$ cat config.mk
export PLATFORM = asap7
export DESIGN_NAME = button_capture
export DESIGN_NICKNAME = d
export VERILOG_FILES = /design/src/rtl/button_capture_pkg.sv /design/src/rtl/button_capture_debounce_cell.sv /design/src/rtl/button_capture.sv
export SDC_FILE = /design/constraint.sdc
export NUM_CORES = 1
export LEC_CHECK = 0
export ABC_AREA = 1
export CORE_MARGIN = 3
export CORE_UTILIZATION = 63
export CORNER = BC
export CTS_CLUSTER_DIAMETER = 25
export CTS_CLUSTER_SIZE = 24
export DETAILED_ROUTE_END_ITERATION = 16
export DONT_BUFFER_PORTS = 1
export PLACE_DENSITY = 0.89
export SLEW_MARGIN = 20
export SYNTH_ARGS = -nofsm -noshare
export SYNTH_HDL_FRONTEND = slang
export SYNTH_SLANG_ARGS = --single-unit
export TNS_END_PERCENT = 1
$ cat constraint.sdc
# times in ps, capacitances in fF
create_clock -name clk -period 275 [get_ports clk]
set_input_delay 41.25 -clock clk [delete_from_list [all_inputs] [get_ports clk]]
set_output_delay 41.25 -clock clk [all_outputs]
set_load 5 [all_outputs]
$ cat src/rtl/button_capture_pkg.sv
// Shared constants for the push-button input stage and the I/O manager
// that reads it.
package button_capture_pkg;

    // Memory-mapped I/O addresses decoded by the I/O manager.
    localparam logic [15:0] BUTTON_ADDR    = 16'hFFFD;
    localparam logic [15:0] LED_RED_ADDR   = 16'hFFFE;
    localparam logic [15:0] LED_GREEN_ADDR = 16'hFFFF;

    // Board defaults: four keys, 5 ms debounce at 50 MHz.
    localparam int unsigned DEFAULT_N_BUTTONS       = 4;
    localparam int unsigned DEFAULT_DEBOUNCE_CYCLES = 250000;
    localparam int unsigned DEFAULT_CNT_W           = 18;

    // Idle level of a raw, active-low key.
    localparam logic RAW_IDLE = 1'b1;

endpackage : button_capture_pkg

$ cat src/rtl/button_capture_debounce_cell.sv
// One push-button: two-flop synchroniser, debounce counter, stable level
// register and a one-cycle press indication.
module debounce_cell
    import button_capture_pkg::*;
#(
    parameter int unsigned DEBOUNCE_CYCLES = DEFAULT_DEBOUNCE_CYCLES,
    parameter int unsigned CNT_W           = DEFAULT_CNT_W
) (
    input  logic clk,
    input  logic reset,
    input  logic raw,
    output logic level,
    output logic press
);

    // Count value at which a differing sample has been seen for
    // DEBOUNCE_CYCLES consecutive edges.
    localparam logic [CNT_W-1:0] LIMIT = CNT_W'(DEBOUNCE_CYCLES - 1);

    logic             sync1;
    logic             sync2;
    logic             sample;
    logic             stable;
    logic [CNT_W-1:0] count;
    logic             differs;
    logic             at_limit;

    // Two-flop synchroniser; resets to the idle (released) level so no
    // phantom press appears when reset is removed.
    always_ff @(posedge clk or negedge reset) begin
        if (!reset) begin
            sync1 <= RAW_IDLE;
            sync2 <= RAW_IDLE;
        end else begin
            sync1 <= raw;
            sync2 <= sync1;
        end
    end

    // Keys are active-low on the board; everything downstream is active-high.
    assign sample   = ~sync2;
    assign differs  = (sample != stable);
    assign at_limit = (count == LIMIT);

    // Debounce: any agreement with the stable level restarts the count,
    // and the counter is cleared on the accept edge so it never passes LIMIT.
    always_ff @(posedge clk or negedge reset) begin
        if (!reset) begin
            count  <= '0;
            stable <= 1'b0;
        end else if (!differs) begin
            count  <= '0;
        end else if (at_limit) begin
            stable <= sample;
            count  <= '0;
        end else begin
            count  <= count + CNT_W'(1);
        end
    end

    assign level = stable;

    // High during the cycle whose rising edge accepts a 0->1 transition,
    // so the sticky flag sets on the same edge as the level.
    assign press = differs && at_limit && sample;

endmodule : debounce_cell

$ cat src/rtl/button_capture.sv
// Button input stage in front of the I/O manager's read port at BUTTON_ADDR:
// per-key synchronise and debounce, sticky press flags cleared on CPU read.
//
// rd_clr is a bare one-cycle strobe (no valid/ready): every rising edge on
// which it is high clears all flags, except that a press accepted on that
// same edge still sets its flag, so no press is lost across a read.
module button_capture
    import button_capture_pkg::*;
#(
    parameter int unsigned N_BUTTONS       = DEFAULT_N_BUTTONS,
    parameter int unsigned DEBOUNCE_CYCLES = DEFAULT_DEBOUNCE_CYCLES,
    parameter int unsigned CNT_W           = DEFAULT_CNT_W
) (
    input  logic                 clk,
    input  logic                 reset,
    input  logic [N_BUTTONS-1:0] buttons_raw,
    input  logic                 rd_clr,
    output logic [N_BUTTONS-1:0] buttons_level,
    output logic [N_BUTTONS-1:0] buttons_event,
    output logic                 event_pending
);

    logic [N_BUTTONS-1:0] press;
    logic [N_BUTTONS-1:0] events;

    for (genvar i = 0; i < N_BUTTONS; i++) begin : g_cell
        debounce_cell #(
            .DEBOUNCE_CYCLES (DEBOUNCE_CYCLES),
            .CNT_W           (CNT_W)
        ) u_cell (
            .clk   (clk),
            .reset (reset),
            .raw   (buttons_raw[i]),
            .level (buttons_level[i]),
            .press (press[i])
        );
    end

    // Sticky flags: clear on read, with a simultaneous press taking priority.
    always_ff @(posedge clk or negedge reset) begin
        if (!reset) begin
            events <= '0;
        end else begin
            events <= (rd_clr ? '0 : events) | press;
        end
    end

    assign buttons_event = events;
    assign event_pending = |events;

endmodule : button_capture
* Yosys cells after proc, flatten, opt, wreduce, memory -nomap -nowiden
Cells that the tools add are included.
Word-level totals: register bits after elaboration 88, bits of input ports 7, output and inout bits 9, logic and storage cells 56
Operators by class: $add $sub $neg 4, equal/unequal tests 8, mux-type cells 9, bitwise gates (word level) 5, reductions and logical operators 13
Operators by type and width (number):
- 2-to-1 mux 18 bit | 8
- adder 18 x 1 -> 18 bit, second input constant | 4
- equality test 18 bit, second input constant | 4
- logical AND 1 bit | 8
- AND reduction 2 bit | 4
- 2-to-1 mux 4 bit | 1
- != test 1 bit | 4
- NOT 1 bit | 4
- bitwise OR 4 bit | 1
- OR reduction 4 bit | 1

* Depth between registers and ports, before layout
Gate-level depths: netlist of run 1.
word-level depth 5, gate-level depth with buffers 9

* By module
Synthesis of run 1 repeated with hierarchy kept, for this count alone.
Second synthesis, totals: cells, all modules 572, area total of the unflattened synthesis 78.338 um^2
Modules (own cells, without submodules):
- debounce_cell | instances 4, cells each 138, area each 18.881 um^2
- button_capture | instances 1, cells each 20, area each 2.814 um^2

* Least setup slack after synthesis of run 1
OpenSTA, ideal clock, no wires.
path kind register to register, start point register g_cell[1].u_cell.count[0], end point register g_cell[1].u_cell.count[12], arrival time 156.9 ps, data required time 260.0 ps, path slack 103.1 ps, cell stages (with the launch flop) 7, buffers on the path 0, period minus slack after synthesis 171.9 ps, path through DFFASRHQNx1 > NOR2x2 > NAND2x2 > NOR2x1 > NAND2x2 > XNOR2x2 > NOR2x2
On the way: cells in the longest elaborated chain, start to end 3
Ends and longest elaborated chain:
- start: declaration | RTL line button_capture_debounce_cell.sv:24 | logic [CNT_W-1:0] count;
- start signal: assignment | RTL line button_capture_debounce_cell.sv:57 | count <= count + CNT_W'(1);
- adder 18 x 1 -> 18 bit / equality test 18 bit (equally long branches) | RTL line button_capture_debounce_cell.sv:57, button_capture_debounce_cell.sv:43
- 2-to-1 mux 18 bit * | RTL line button_capture_debounce_cell.sv:53 | end else if (at_limit) begin
- 2-to-1 mux 18 bit * | RTL line button_capture_debounce_cell.sv:51 | end else if (!differs) begin
Every way passes the cells marked *; elsewhere a longest branch is shown, timed or not. A chain may end at the register's enable or synchronous reset.

* Worst setup path in the final report of run 1
start point register events[0] (netlist: buttons_event[0]), end point output event_pending
On the way: cells in the longest elaborated chain, start to end 1
Ends and longest elaborated chain:
- start: declaration | RTL line button_capture.sv:24 | logic [N_BUTTONS-1:0] events;
- start signal: assignment | RTL line button_capture.sv:44 | events <= (rd_clr ? '0 : events) | press;
- OR reduction 4 bit | RTL line button_capture.sv:49 | assign event_pending = |events;
- end: declaration | RTL line button_capture.sv:20 | output logic event_pending
Every way passes these cells.

==> results of run 1 <==
## power breakdown
part           leakage, nW  switching [mW]  internal (mW)
clock                 1.07           0.157          0.109
combinational         26.6          0.0418         0.0164
sequential            9.00         0.00834          0.286
## metrics by stage
| stage | setup WS (ps) | std cells | area (sq um) | hold WS (ps) |
|---|---|---|---|---|
| after global placement | 99.0 | 691 | 81.5 | 31.2 |
| final | 65.1 | 721 | 84.1 | 3.35 |
| after detailed placement | 96.4 | 691 | 81.5 | 31.4 |
| after CTS | 64.5 | 718 | 83.9 | 0.00901 |
| after floorplan | 103 | 621 | 80.0 | 15.5 |
| after global routing | 59.8 | 721 | 84.1 | 3.32 |
## cells in the mapped netlist
master / n
OAI21x1: 20
TIEHIx1: 1
OAI22x1: 4
BUFx3: 1
BUFx2: 4
OR2x2: 6
DFFASRHQNx1: 88
INVx2: 5
NOR3x2: 1
INVx1: 73
NAND3x1: 20
OA21x2: 14
NOR2x2: 18
AND4x1: 1
XOR2x2: 12
AO21x1: 17
NAND2x2: 12
XNOR2x2: 4
NOR2x1: 82
NAND2x1: 67
OR4x1: 2
AOI21x1: 20
AND3x1: 27
NAND3x2: 1
NOR3x1: 9
BUFx6f: 3
AND2x2: 22
## flip-flops by register name, summed over array words and instances (netlist names)
register	count
g_cell.u_cell.sync1	4
g_cell.u_cell.sync2	4
buttons_event	4
g_cell.u_cell.count	72
g_cell.u_cell.level	4
## worst min-delay path by stage
stage | startpoint | endpoint | slack [ps]
after floorplan | reset | g_cell[0].u_cell.sync1$_DFF_PN1_ | 15
after global placement | g_cell[1].u_cell.sync1$_DFF_PN1_ | g_cell[1].u_cell.sync2$_DFF_PN1_ | 31
after detailed placement | buttons_raw[2] | g_cell[2].u_cell.sync1$_DFF_PN1_ | 31
after CTS | buttons_raw[3] | g_cell[3].u_cell.sync1$_DFF_PN1_ | 0.009
after global routing | rd_clr | buttons_event[2]$_DFF_PN0_ | 3
final | reset | buttons_event[2]$_DFF_PN0_ | 3
## routing by layer
| metal | vias up | part of all wire [%] | global-route usage (%) |
|---|---|---|---|
| M3 | 182 | 54 | 10.4 |
| M2 | 2516 | 37 | 10.6 |
| M1 | 1780 | - | - |
| M4 | 25 | 7.9 | 2.07 |
| M5 | 0 | 1.6 | 1.05 |
| M6 | 0 | 0 | 0 |
| M7 | - | 0 | 0 |
## layout make-up
type	count	area, sq um
Timing Repair Buffer	15	1.20
Inverter	78	3.48
Multi-Input combinational cell	359	38.5
Tap cell	78	2.27
Tie cell	88	3.85
Clock buffer	12	1.24
Fill cell	526	31.3
Clock inverter	3	0.219
Sequential cell	88	33.4
## critical path, delay by kind of cell (launching register included)
kind          cells  cell delay, ps
buf+inv           1              24
flops             1              48
simple gates      1              46
## cells by family after synthesis
logic type             synth area share [%]
flip-flops                             43.8
AND/OR/NAND/NOR                        36.4
other                                0.0574
buffers and inverters                  5.64
AO/OA/AOI/OAI                          10.7
XOR/XNOR                               3.37
## what timing repair did
action	4_1_cts	5_1_grt
setup endpoints to repair	0	0
hold buffers	12	3
hold endpoints to repair	96	12
==> reports/metrics.yaml, run 1 <==
run_status:
  outcome: "finished, final reports clean"
routing:
  wl_per_cell_microns: 1.58
  viasPerCell: 6.25
  dr.first_iter.drc_count: 126
  drc: 0
  num_vias: 4503
  drtAntennaViolNets: 0
  wl_microns: 1140
  first_pass_iters: 2
  dr_wl_m4_microns: 90
  wl_m3_microns: 612
  wl_m2_microns: 418
global_routing:
  grt_start_max_net_pins: 89
  overflow: 0
  first_global_vias: 4218
  track_usage_pct: 4.98
  grt_pass1_wl_microns: 1930
clock_tree:
  postCtsSetupBuffers: 0
  clk_path_buf_depth: 2
  cts_root_buf: "BUFx4"
  insertion_delay_ps: 49
  htreeDepth: 3
  clock_sinks: 88
  cts_tree: "built"
  cts.clk_slew.worst_paths_ps: 18
  cts_buffers: 9
worst_setup_path:
  critical_path_class: "flop to primary output"
  crit_end: "event_pending"
  cp_data_arrival_time_ps: 169
  slowest_delay_ps: 48
  required_ps: 234
  r2r_slack_ps: 93
  cp-start-kind: "flop"
  crit_fanout: 2
  reg2regPathDepth: 6
  crit_path_end_kind: "primary output"
  r2r_start: "g_cell[1].u_cell.count[0]$_DFF_PN0_"
  cp-startpoint: "buttons_event[0]$_DFF_PN0_"
  slowest_stage: "DFFASRHQNx1"
  path_cells: "INVx1 -> OR4x1"
  reg2reg_to: "g_cell[1].u_cell.count[12]$_DFF_PN0_"
die:
  start_util_pct: 66.0
  rows: 39
  core-area_sq_um: 115
  fp.dieH_microns: 17.0
  dieWidth_microns: 17.0
  die_area_sq_um: 289
  ios: 16
synthesis:
  synth_area_leaders: "DFFASRHQNx1 (44%), NOR2x1 (9.4%), NAND2x1 (7.7%)"
  synth_seq_area_share_pct: 43.8
  syn_inst: 534
  post-synth-top-area-fraction_pct: 43.8
  syn_area_per_cell_sq_um: 0.143
  ys_warn_count: 1
  synth_area_sq_um: 76.2
  ys_ff_latch: 88
  yosysTopAreaCell: "DFFASRHQNx1"
  synth_cell_type_count: 27
pwr:
  power_mw: 0.619
  p_leak_nw: 36.7
  ir_drop_uv: 4560
  power_density_nw_per_um2: 7350
layout:
  area_growth_pct: 10.4
  nNetsFinal: 646
  final_core_util_pct: 72.9
  num_antenna_cells: 0
  final_cell_mix: "DFFASRHQNx1 (88), TIEHIx1 (88), NOR2x1 (82)"
  drive_above_1_share_pct: 19.4
hold_path:
  hp-class: "input pin to asynchronous set/reset pin"
placed_design:
  io_buffers: 0
  dpl.hpwl_microns: 878
  gp_congestion: 0.497
sta:
  rsz0062_at_grt: "false"
  relSlewSlack_pct: 44.6
  drv_slew: 0
  tightest_slew_ps: 177
  setup_viol: 0
  fin_worst_skew_ps: 2.97
  finalCriticalPeriod_ps: 210
  fin_crit_sh_pct: 76.3
  max_freq_mhz: 4760
  hold_violations: 0
  fin_tns_setup_ps: 0
job:
  drv_cap: 0
Note: power is estimated with default switching activity, not from simulation.
==> inputs of run 2 (changes only) <==
--- a/config.mk
+++ b/config.mk
@@ -5,15 +5,15 @@
 export SDC_FILE = /design/constraint.sdc
 export NUM_CORES = 1
 export LEC_CHECK = 0
-export ABC_AREA = 1
+export ABC_AREA = 0
 export CORE_MARGIN = 3
-export CORE_UTILIZATION = 63
+export CORE_UTILIZATION = 57
 export CORNER = BC
 export CTS_CLUSTER_DIAMETER = 25
 export CTS_CLUSTER_SIZE = 24
 export DETAILED_ROUTE_END_ITERATION = 16
 export DONT_BUFFER_PORTS = 1
-export PLACE_DENSITY = 0.89
+export PLACE_DENSITY = 0.86
 export SLEW_MARGIN = 20
 export SYNTH_ARGS = -nofsm -noshare
 export SYNTH_HDL_FRONTEND = slang
==> constraint.sdc (replaced) <==
# times in ps, capacitances in fF
create_clock -name clk -period 190 [get_ports clk]
set_input_delay 28.5 -clock clk [delete_from_list [all_inputs] [get_ports clk]]
set_output_delay 28.5 -clock clk [all_outputs]
set_load 5 [all_outputs]
==> run 2 against run 1 <==
The run now ends with setup timing unresolved. Hold slack better by 6.0 ps. Die area decreased by 2.9%. Power up 61%. Global-route usage is 0.16 points higher. Sequential power grew 44%. Critical path type is now flop to flop.
==> reports/metrics.yaml, run 2 <==
global_routing:
  grt_pass1_wl_microns: 1980
  overflow: 0
  first_global_vias: 4114
  track_usage_pct: 5.14
  grt_start_max_net_pins: 89
synthesis:
  async_flop_share_pct: 100
  synth.most_common_cell: "DFFASRHQNx1"
  synthSimpleGateAreaFrac_pct: 29.5
  synthFlopType: "DFFASRHQNx1"
  yosysTopAreaCell: "DFFASRHQNx1"
  yosys-top-cells-count: "DFFASRHQNx1 (88), INVx1 (43), AND3x1 (41)"
  syn_inst: 419
  synth_area_leaders: "DFFASRHQNx1 (51%), AND3x1 (5.4%), OR3x1 (4.6%)"
  ys_ff_latch: 88
  post-synth-top-area-fraction_pct: 50.6
  synth_cell_type_count: 32
  syn_area_per_cell_sq_um: 0.157
  synth_compound_area_share_pct: 9.98
  synth_fa_ha_area_share_pct: 0
  synth_seq_area_share_pct: 50.6
  ys_warn_count: 1
  synth_comb_area_leader: "simple AND/OR/NAND/NOR gates"
  synth_xor_area_share_pct: 4.87
  synth_area_sq_um: 65.9
placed_design:
  io_buffers: 0
  gp_congestion: 0.551
  dpl.hpwl_microns: 842
layout:
  drive_above_1_share_pct: 28.2
  largest_reg_flops: 72
  num_antenna_cells: 0
  largest-register: "g_cell.u_cell.count"
  nNetsFinal: 579
  area_growth_pct: 19.4
  nFillCells: 530
  final_cell_mix: "DFFASRHQNx1 (88), TIEHIx1 (88), BUFx3 (50)"
worst_setup_path:
  cp-startpoint: "g_cell[0].u_cell.count[2]$_DFF_PN0_"
  crit_fanout: 6
  crit_path_end_kind: "flop"
  timing.critical_path.mode_cell: "OR5x1"
  worst-path-buf-inv: 0
  required_ps: 225
  cp_data_arrival_time_ps: 229
  slowest_delay_ps: 48
  slowest_stage: "DFFASRHQNx1"
  r2r_start: "g_cell[0].u_cell.count[2]$_DFF_PN0_"
  cp-start-kind: "flop"
  critical_path_class: "flop to flop"
  crit_family: "simple AND/OR/NAND/NOR gates"
  path_cells: "OR5x1 -> OR5x1 -> XNOR2x2 -> AND2x2"
routing:
  drtAntennaViolNets: 0
  num_vias: 4517
  wl_microns: 1170
  dr.first_iter.drc_count: 89
  wl_m3_microns: 605
  wl_m2_microns: 410
  drc: 0
  viasPerCell: 6.92
  dr_wl_m4_microns: 133
  wl_per_cell_microns: 1.79
  first_pass_iters: 4
pwr:
  p_leak_nw: 38.7
  power_density_nw_per_um2: 12700
  intPower_mw: 0.689
  ir_drop_uv: 6110
  swShare_pct: 30.8
  power_frac_clock_pct: 47.8
  sequentialPowerShare_pct: 42.4
  power_switching_mw: 0.307
  power_frac_comb_pct: 9.8
die:
  start_util_pct: 60.1
  dieWidth_microns: 16.8
  die_area_sq_um: 281
  fp.dieH_microns: 16.8
  core-area_sq_um: 110
  ios: 16
  rows: 38
sta:
  relSlewSlack_pct: 34.4
  finalCriticalPeriod_ps: 194
  hold_violations: 0
  fin_ws_ps: -3.60
  fin_crit_sh_pct: 102
  whs_ps: 9.38
  rsz0062_at_grt: "true"
  max_freq_mhz: 5170
  tightest_slew_ps: 210
  setup_viol: 1
  drv_slew: 0
  fin_worst_skew_ps: 3.31
  fin_tns_setup_ps: -3.60
clock_tree:
  clock_sinks: 88
  cts.clk_slew.worst_paths_ps: 20
  insertion_delay_ps: 48
  htreeDepth: 3
  clk_path_buf_depth: 2
  cts_tree: "built"
  cts_root_buf: "BUFx4"
  cts_buffers: 9
run_status:
  violations: "setup timing"
  outcome: "finished with violations"
hold_path:
  hp-class: "input pin to flop"
  holdCritStartpoint: "rd_clr"
job:
  drv_cap: 0
## run 2: cell types whose count changed after synthesis, moves of 13 or more
cell	change
INVx1	-30
OR4x1	+16
NOR2x2	-18
NAND2x1	-39
NAND3x1	-18
NOR2x1	-73
AOI21x1	-19
OA21x2	-13
OR3x1	+35
AND3x1	+14
## run 2: area by class of cell
cell class | count | area [sq um] | area share, %
Clock buffer | 13 | 1.69 | 2.15
Multi-Input combinational cell | 269 | 29.2 | 37.2
Inverter | 43 | 1.88 | 2.39
Tap cell | 76 | 2.22 | 2.82
Sequential cell | 88 | 33.4 | 42.4
Clock inverter | 3 | 0.248 | 0.315
Tie cell | 88 | 3.85 | 4.89
Timing Repair Buffer | 73 | 6.15 | 7.82
## run 2: cell families (layout without fill, tap and decap cells)
group                     count (synthesis)  in the layout
DFF                                      88             88
buffers and inverters                    61            132
xor gates and xnor gates                 20             20
AOI/OAI and AO/OA                        47             47
and+or+nand+nor                         202            202
other                                     1             88
## run 2: final timing paths
| path | to | slack, ps | depth (start not counted) |
|---|---|---|---|
| worst min-delay path | buttons_event[0]$_DFF_PN0_ | 9 | 4 |
| worst max register to register | g_cell[0].u_cell.count[13]$_DFF_PN0_ | -4 | 4 |
| worst max-delay path | g_cell[0].u_cell.count[13]$_DFF_PN0_ | -4 | 4 |
| worst min register to register | g_cell[2].u_cell.sync2$_DFF_PN1_ | 30 | 1 |
| min in group asynchronous | g_cell[2].u_cell.count[15]$_DFF_PN0_ | 11 | 4 |
| max in group asynchronous | g_cell[0].u_cell.sync1$_DFF_PN1_ | 68 | 4 |
## run 2: worst register-to-register path, stage by stage (launching register included)
cell	delay, ps
DFFASRHQNx1	48
OR5x1	46
OR5x1	48
XNOR2x2	25
AND2x2	14
## run 2: power groups by stage
| stage | combinational, mW | clock, mW | sequential, mW |
|---|---|---|---|
| 2_1_floorplan | 0.0504 | 0 | 0.440 |
| 4_1_cts | 0.0940 | 0.478 | 0.422 |
| 6_report | 0.0976 | 0.476 | 0.422 |
| 3_3_place_gp | 0.0699 | 0 | 0.435 |
| 3_5_place_dp | 0.0706 | 0 | 0.435 |
| 5_1_grt | 0.104 | 0.498 | 0.422 |
## run 2: per-layer routing
metal,track usage (%),part of all wire [%]
M4,1.83,11
M2,11.5,35
M3,10.5,52
M6,0,0
M7,0,0
M5,1.08,1.6
## run 2: metrics by stage
stage	instances	area, sq um	utilization (%)	power (mW)	worst slack (ps)
5_1_grt	653	78.6	71.7	1.02	-7.05
6_report	653	78.6	71.7	0.996	-3.60
4_1_cts	649	78.3	71.4	0.994	-2.46
3_5_place_dp	614	74.9	68.3	0.506	-0.929
3_3_place_gp	614	74.9	68.3	0.505	2.17
2_1_floorplan	506	69.7	-	0.491	-7.97
## run 2: what timing repair did
action                                  in CTS  in global routing
setup buffers                                0                  0
hold buffers                                19                  4
pin swaps                                    3                  2
endpoints found under the setup margin       2                  6
endpoints found under the hold margin       96                  6
==> inputs of run 3 (changes only) <==
--- a/config.mk
+++ b/config.mk
@@ -14,6 +14,7 @@
 export DETAILED_ROUTE_END_ITERATION = 16
 export DONT_BUFFER_PORTS = 1
 export PLACE_DENSITY = 0.86
+export SKIP_LAST_GASP = 1
 export SLEW_MARGIN = 20
 export SYNTH_ARGS = -nofsm -noshare
 export SYNTH_HDL_FRONTEND = slang
==> run 3 against run 2 <==
The run still ends with setup timing unresolved. Critical path depth did not move. Hold slack barely moved. Register-to-register slack barely moved. Wire length fell by 0.17%. Clock skew barely moved. Non-clock buffer count did not move. Sequential power barely moved. Core utilization barely moved. Critical endpoint unchanged. Highest routed layer unchanged.
==> reports/metrics.yaml, run 3 (synthesized netlist as in run 2, its figures left out) <==
layout:
  area_growth_pct: 19.3
  final_cell_mix: "DFFASRHQNx1 (88), TIEHIx1 (88), BUFx3 (50)"
  num_antenna_cells: 0
  drive_above_1_share_pct: 28.1
  largest_reg_flops: 72
  finalNonFillerCells: 653
  nNetsFinal: 579
  largest-register: "g_cell.u_cell.count"
placed_design:
  io_buffers: 0
  gp_congestion: 0.551
  dpl.cell_count: 614
  dpl.hpwl_microns: 842
clock_tree:
  clk_path_buf_depth: 2
  clock_sinks: 88
  cts_tree: "built"
  postCtsSetupBuffers: 0
  htreeDepth: 3
  cts.clk_slew.worst_paths_ps: 20
  insertion_delay_ps: 48
  cts_root_buf: "BUFx4"
  cts_buffers: 9
die:
  fp.dieH_microns: 16.8
  rows: 38
  ios: 16
  start_util_pct: 60.1
  die_area_sq_um: 281
  core-area_sq_um: 110
  dieWidth_microns: 16.8
sta:
  fin_ws_ps: -3.71
  fin_tns_setup_ps: -5.95
  hold_violations: 0
  relSlewSlack_pct: 34.4
  rsz0062_at_grt: "true"
  setup_viol: 2
  drv_slew: 0
  fin_crit_sh_pct: 102
  fin_worst_skew_ps: 3.31
  tightest_slew_ps: 210
  finalCriticalPeriod_ps: 194
  max_freq_mhz: 5160
run_status:
  outcome: "finished with violations"
  violations: "setup timing"
pwr:
  ir_drop_uv: 6110
  power_mw: 0.996
  p_leak_nw: 38.7
  power_density_nw_per_um2: 12700
routing:
  top_layer: "M5"
  dr_wl_m4_microns: 133
  drtAntennaViolNets: 0
  first_pass_iters: 4
  drc: 0
  dr.first_iter.drc_count: 93
  wl_microns: 1170
  viasPerCell: 6.93
  wl_m3_microns: 604
  wl_m2_microns: 409
  wl_per_cell_microns: 1.79
  num_vias: 4523
worst_setup_path:
  crit_fanout: 6
  cp_data_arrival_time_ps: 229
  crit_path_end_kind: "flop"
  slowest_delay_ps: 48
  worst-path-buf-inv: 0
  timing.critical_path.mode_cell: "OR5x1"
  reg2regPathDepth: 4
  r2r_start: "g_cell[0].u_cell.count[2]$_DFF_PN0_"
  critical_path_class: "flop to flop"
  cp-start-kind: "flop"
  path_cells: "OR5x1 -> OR5x1 -> XNOR2x2 -> AND2x2"
  slowest_stage: "DFFASRHQNx1"
  required_ps: 225
  r2r_slack_ps: -4
  crit_family: "simple AND/OR/NAND/NOR gates"
  reg2reg_to: "g_cell[0].u_cell.count[13]$_DFF_PN0_"
hold_path:
  min_path_cells: 4
  holdPathEnd: "buttons_event[0]$_DFF_PN0_"
  hp-class: "input pin to flop"
  holdCritStartpoint: "rd_clr"
global_routing:
  first_global_vias: 4114
  grt_pass1_wl_microns: 1980
  overflow: 0
  grt_start_max_net_pins: 89
  track_usage_pct: 5.14
job:
  drv_cap: 0
## run 3: final cells by class
type / instances / area, sq um
clock buffer: 13 / 1.69
fill: 531 / 31.1
tie: 88 / 3.85
tap: 76 / 2.22
clock inverter: 3 / 0.248
inverter: 43 / 1.88
timing repair buffer: 73 / 6.15
sequential: 88 / 33.4
multi-input combinational: 269 / 29.2
## run 3: worst max-delay path by stage
stage                                         from                                    to  slack [ps]  cells past startpoint
2_1_floorplan  g_cell[0].u_cell.count[0]$_DFF_PN0_  g_cell[0].u_cell.count[13]$_DFF_PN0_          -8                      5
3_3_place_gp   g_cell[0].u_cell.count[1]$_DFF_PN0_  g_cell[0].u_cell.count[13]$_DFF_PN0_           2                      4
3_5_place_dp   g_cell[0].u_cell.count[1]$_DFF_PN0_  g_cell[0].u_cell.count[13]$_DFF_PN0_        -0.9                      4
4_1_cts        g_cell[0].u_cell.count[2]$_DFF_PN0_  g_cell[0].u_cell.count[13]$_DFF_PN0_          -2                      4
5_1_grt        g_cell[0].u_cell.count[2]$_DFF_PN0_  g_cell[0].u_cell.count[13]$_DFF_PN0_          -8                      4
6_report       g_cell[0].u_cell.count[2]$_DFF_PN0_  g_cell[0].u_cell.count[13]$_DFF_PN0_          -4                      4
## run 3: stage by stage
stage / hold slack, ps / setup WS (ps) / utilization, % / cell area [sq um]
floorplan: 2.71 / -7.97 / - / 69.7
global placement: 18.6 / 2.17 / 68.3 / 74.9
detailed placement: 18.6 / -0.929 / 68.3 / 74.9
CTS: 0.154 / -2.46 / 71.4 / 78.3
global route: 8.76 / -7.52 / 71.7 / 78.6
finish: 9.40 / -3.71 / 71.7 / 78.6
## run 3: what timing repair did
action | 4_1_cts | 5_1_grt
setup endpoints to repair | 2 | 9
pin swaps | 2 | 0
hold buffers | 19 | 4
endpoints found under the hold margin | 96 | 6
## run 3: layer usage
layer | up-vias | track usage, %
M7 | - | 0
M6 | 0 | 0
M5 | 0 | 1.08
M4 | 21 | 1.83
M3 | 276 | 10.5
M2 | 2550 | 11.5
M1 | 1676 | -
## run 3: where the power goes
part | leakage (nW) | switching [mW] | internal (mW)
clock | 1.59 | 0.241 | 0.236
sequential | 8.99 | 0.00747 | 0.415
combinational | 28.1 | 0.0590 | 0.0385
total | 38.7 | 0.307 | 0.689
## run 3: worst register-to-register path, stage delays in order (launching register included)
cell	delay [ps]
DFFASRHQNx1	48
OR5x1	46
OR5x1	48
XNOR2x2	25
AND2x2	14
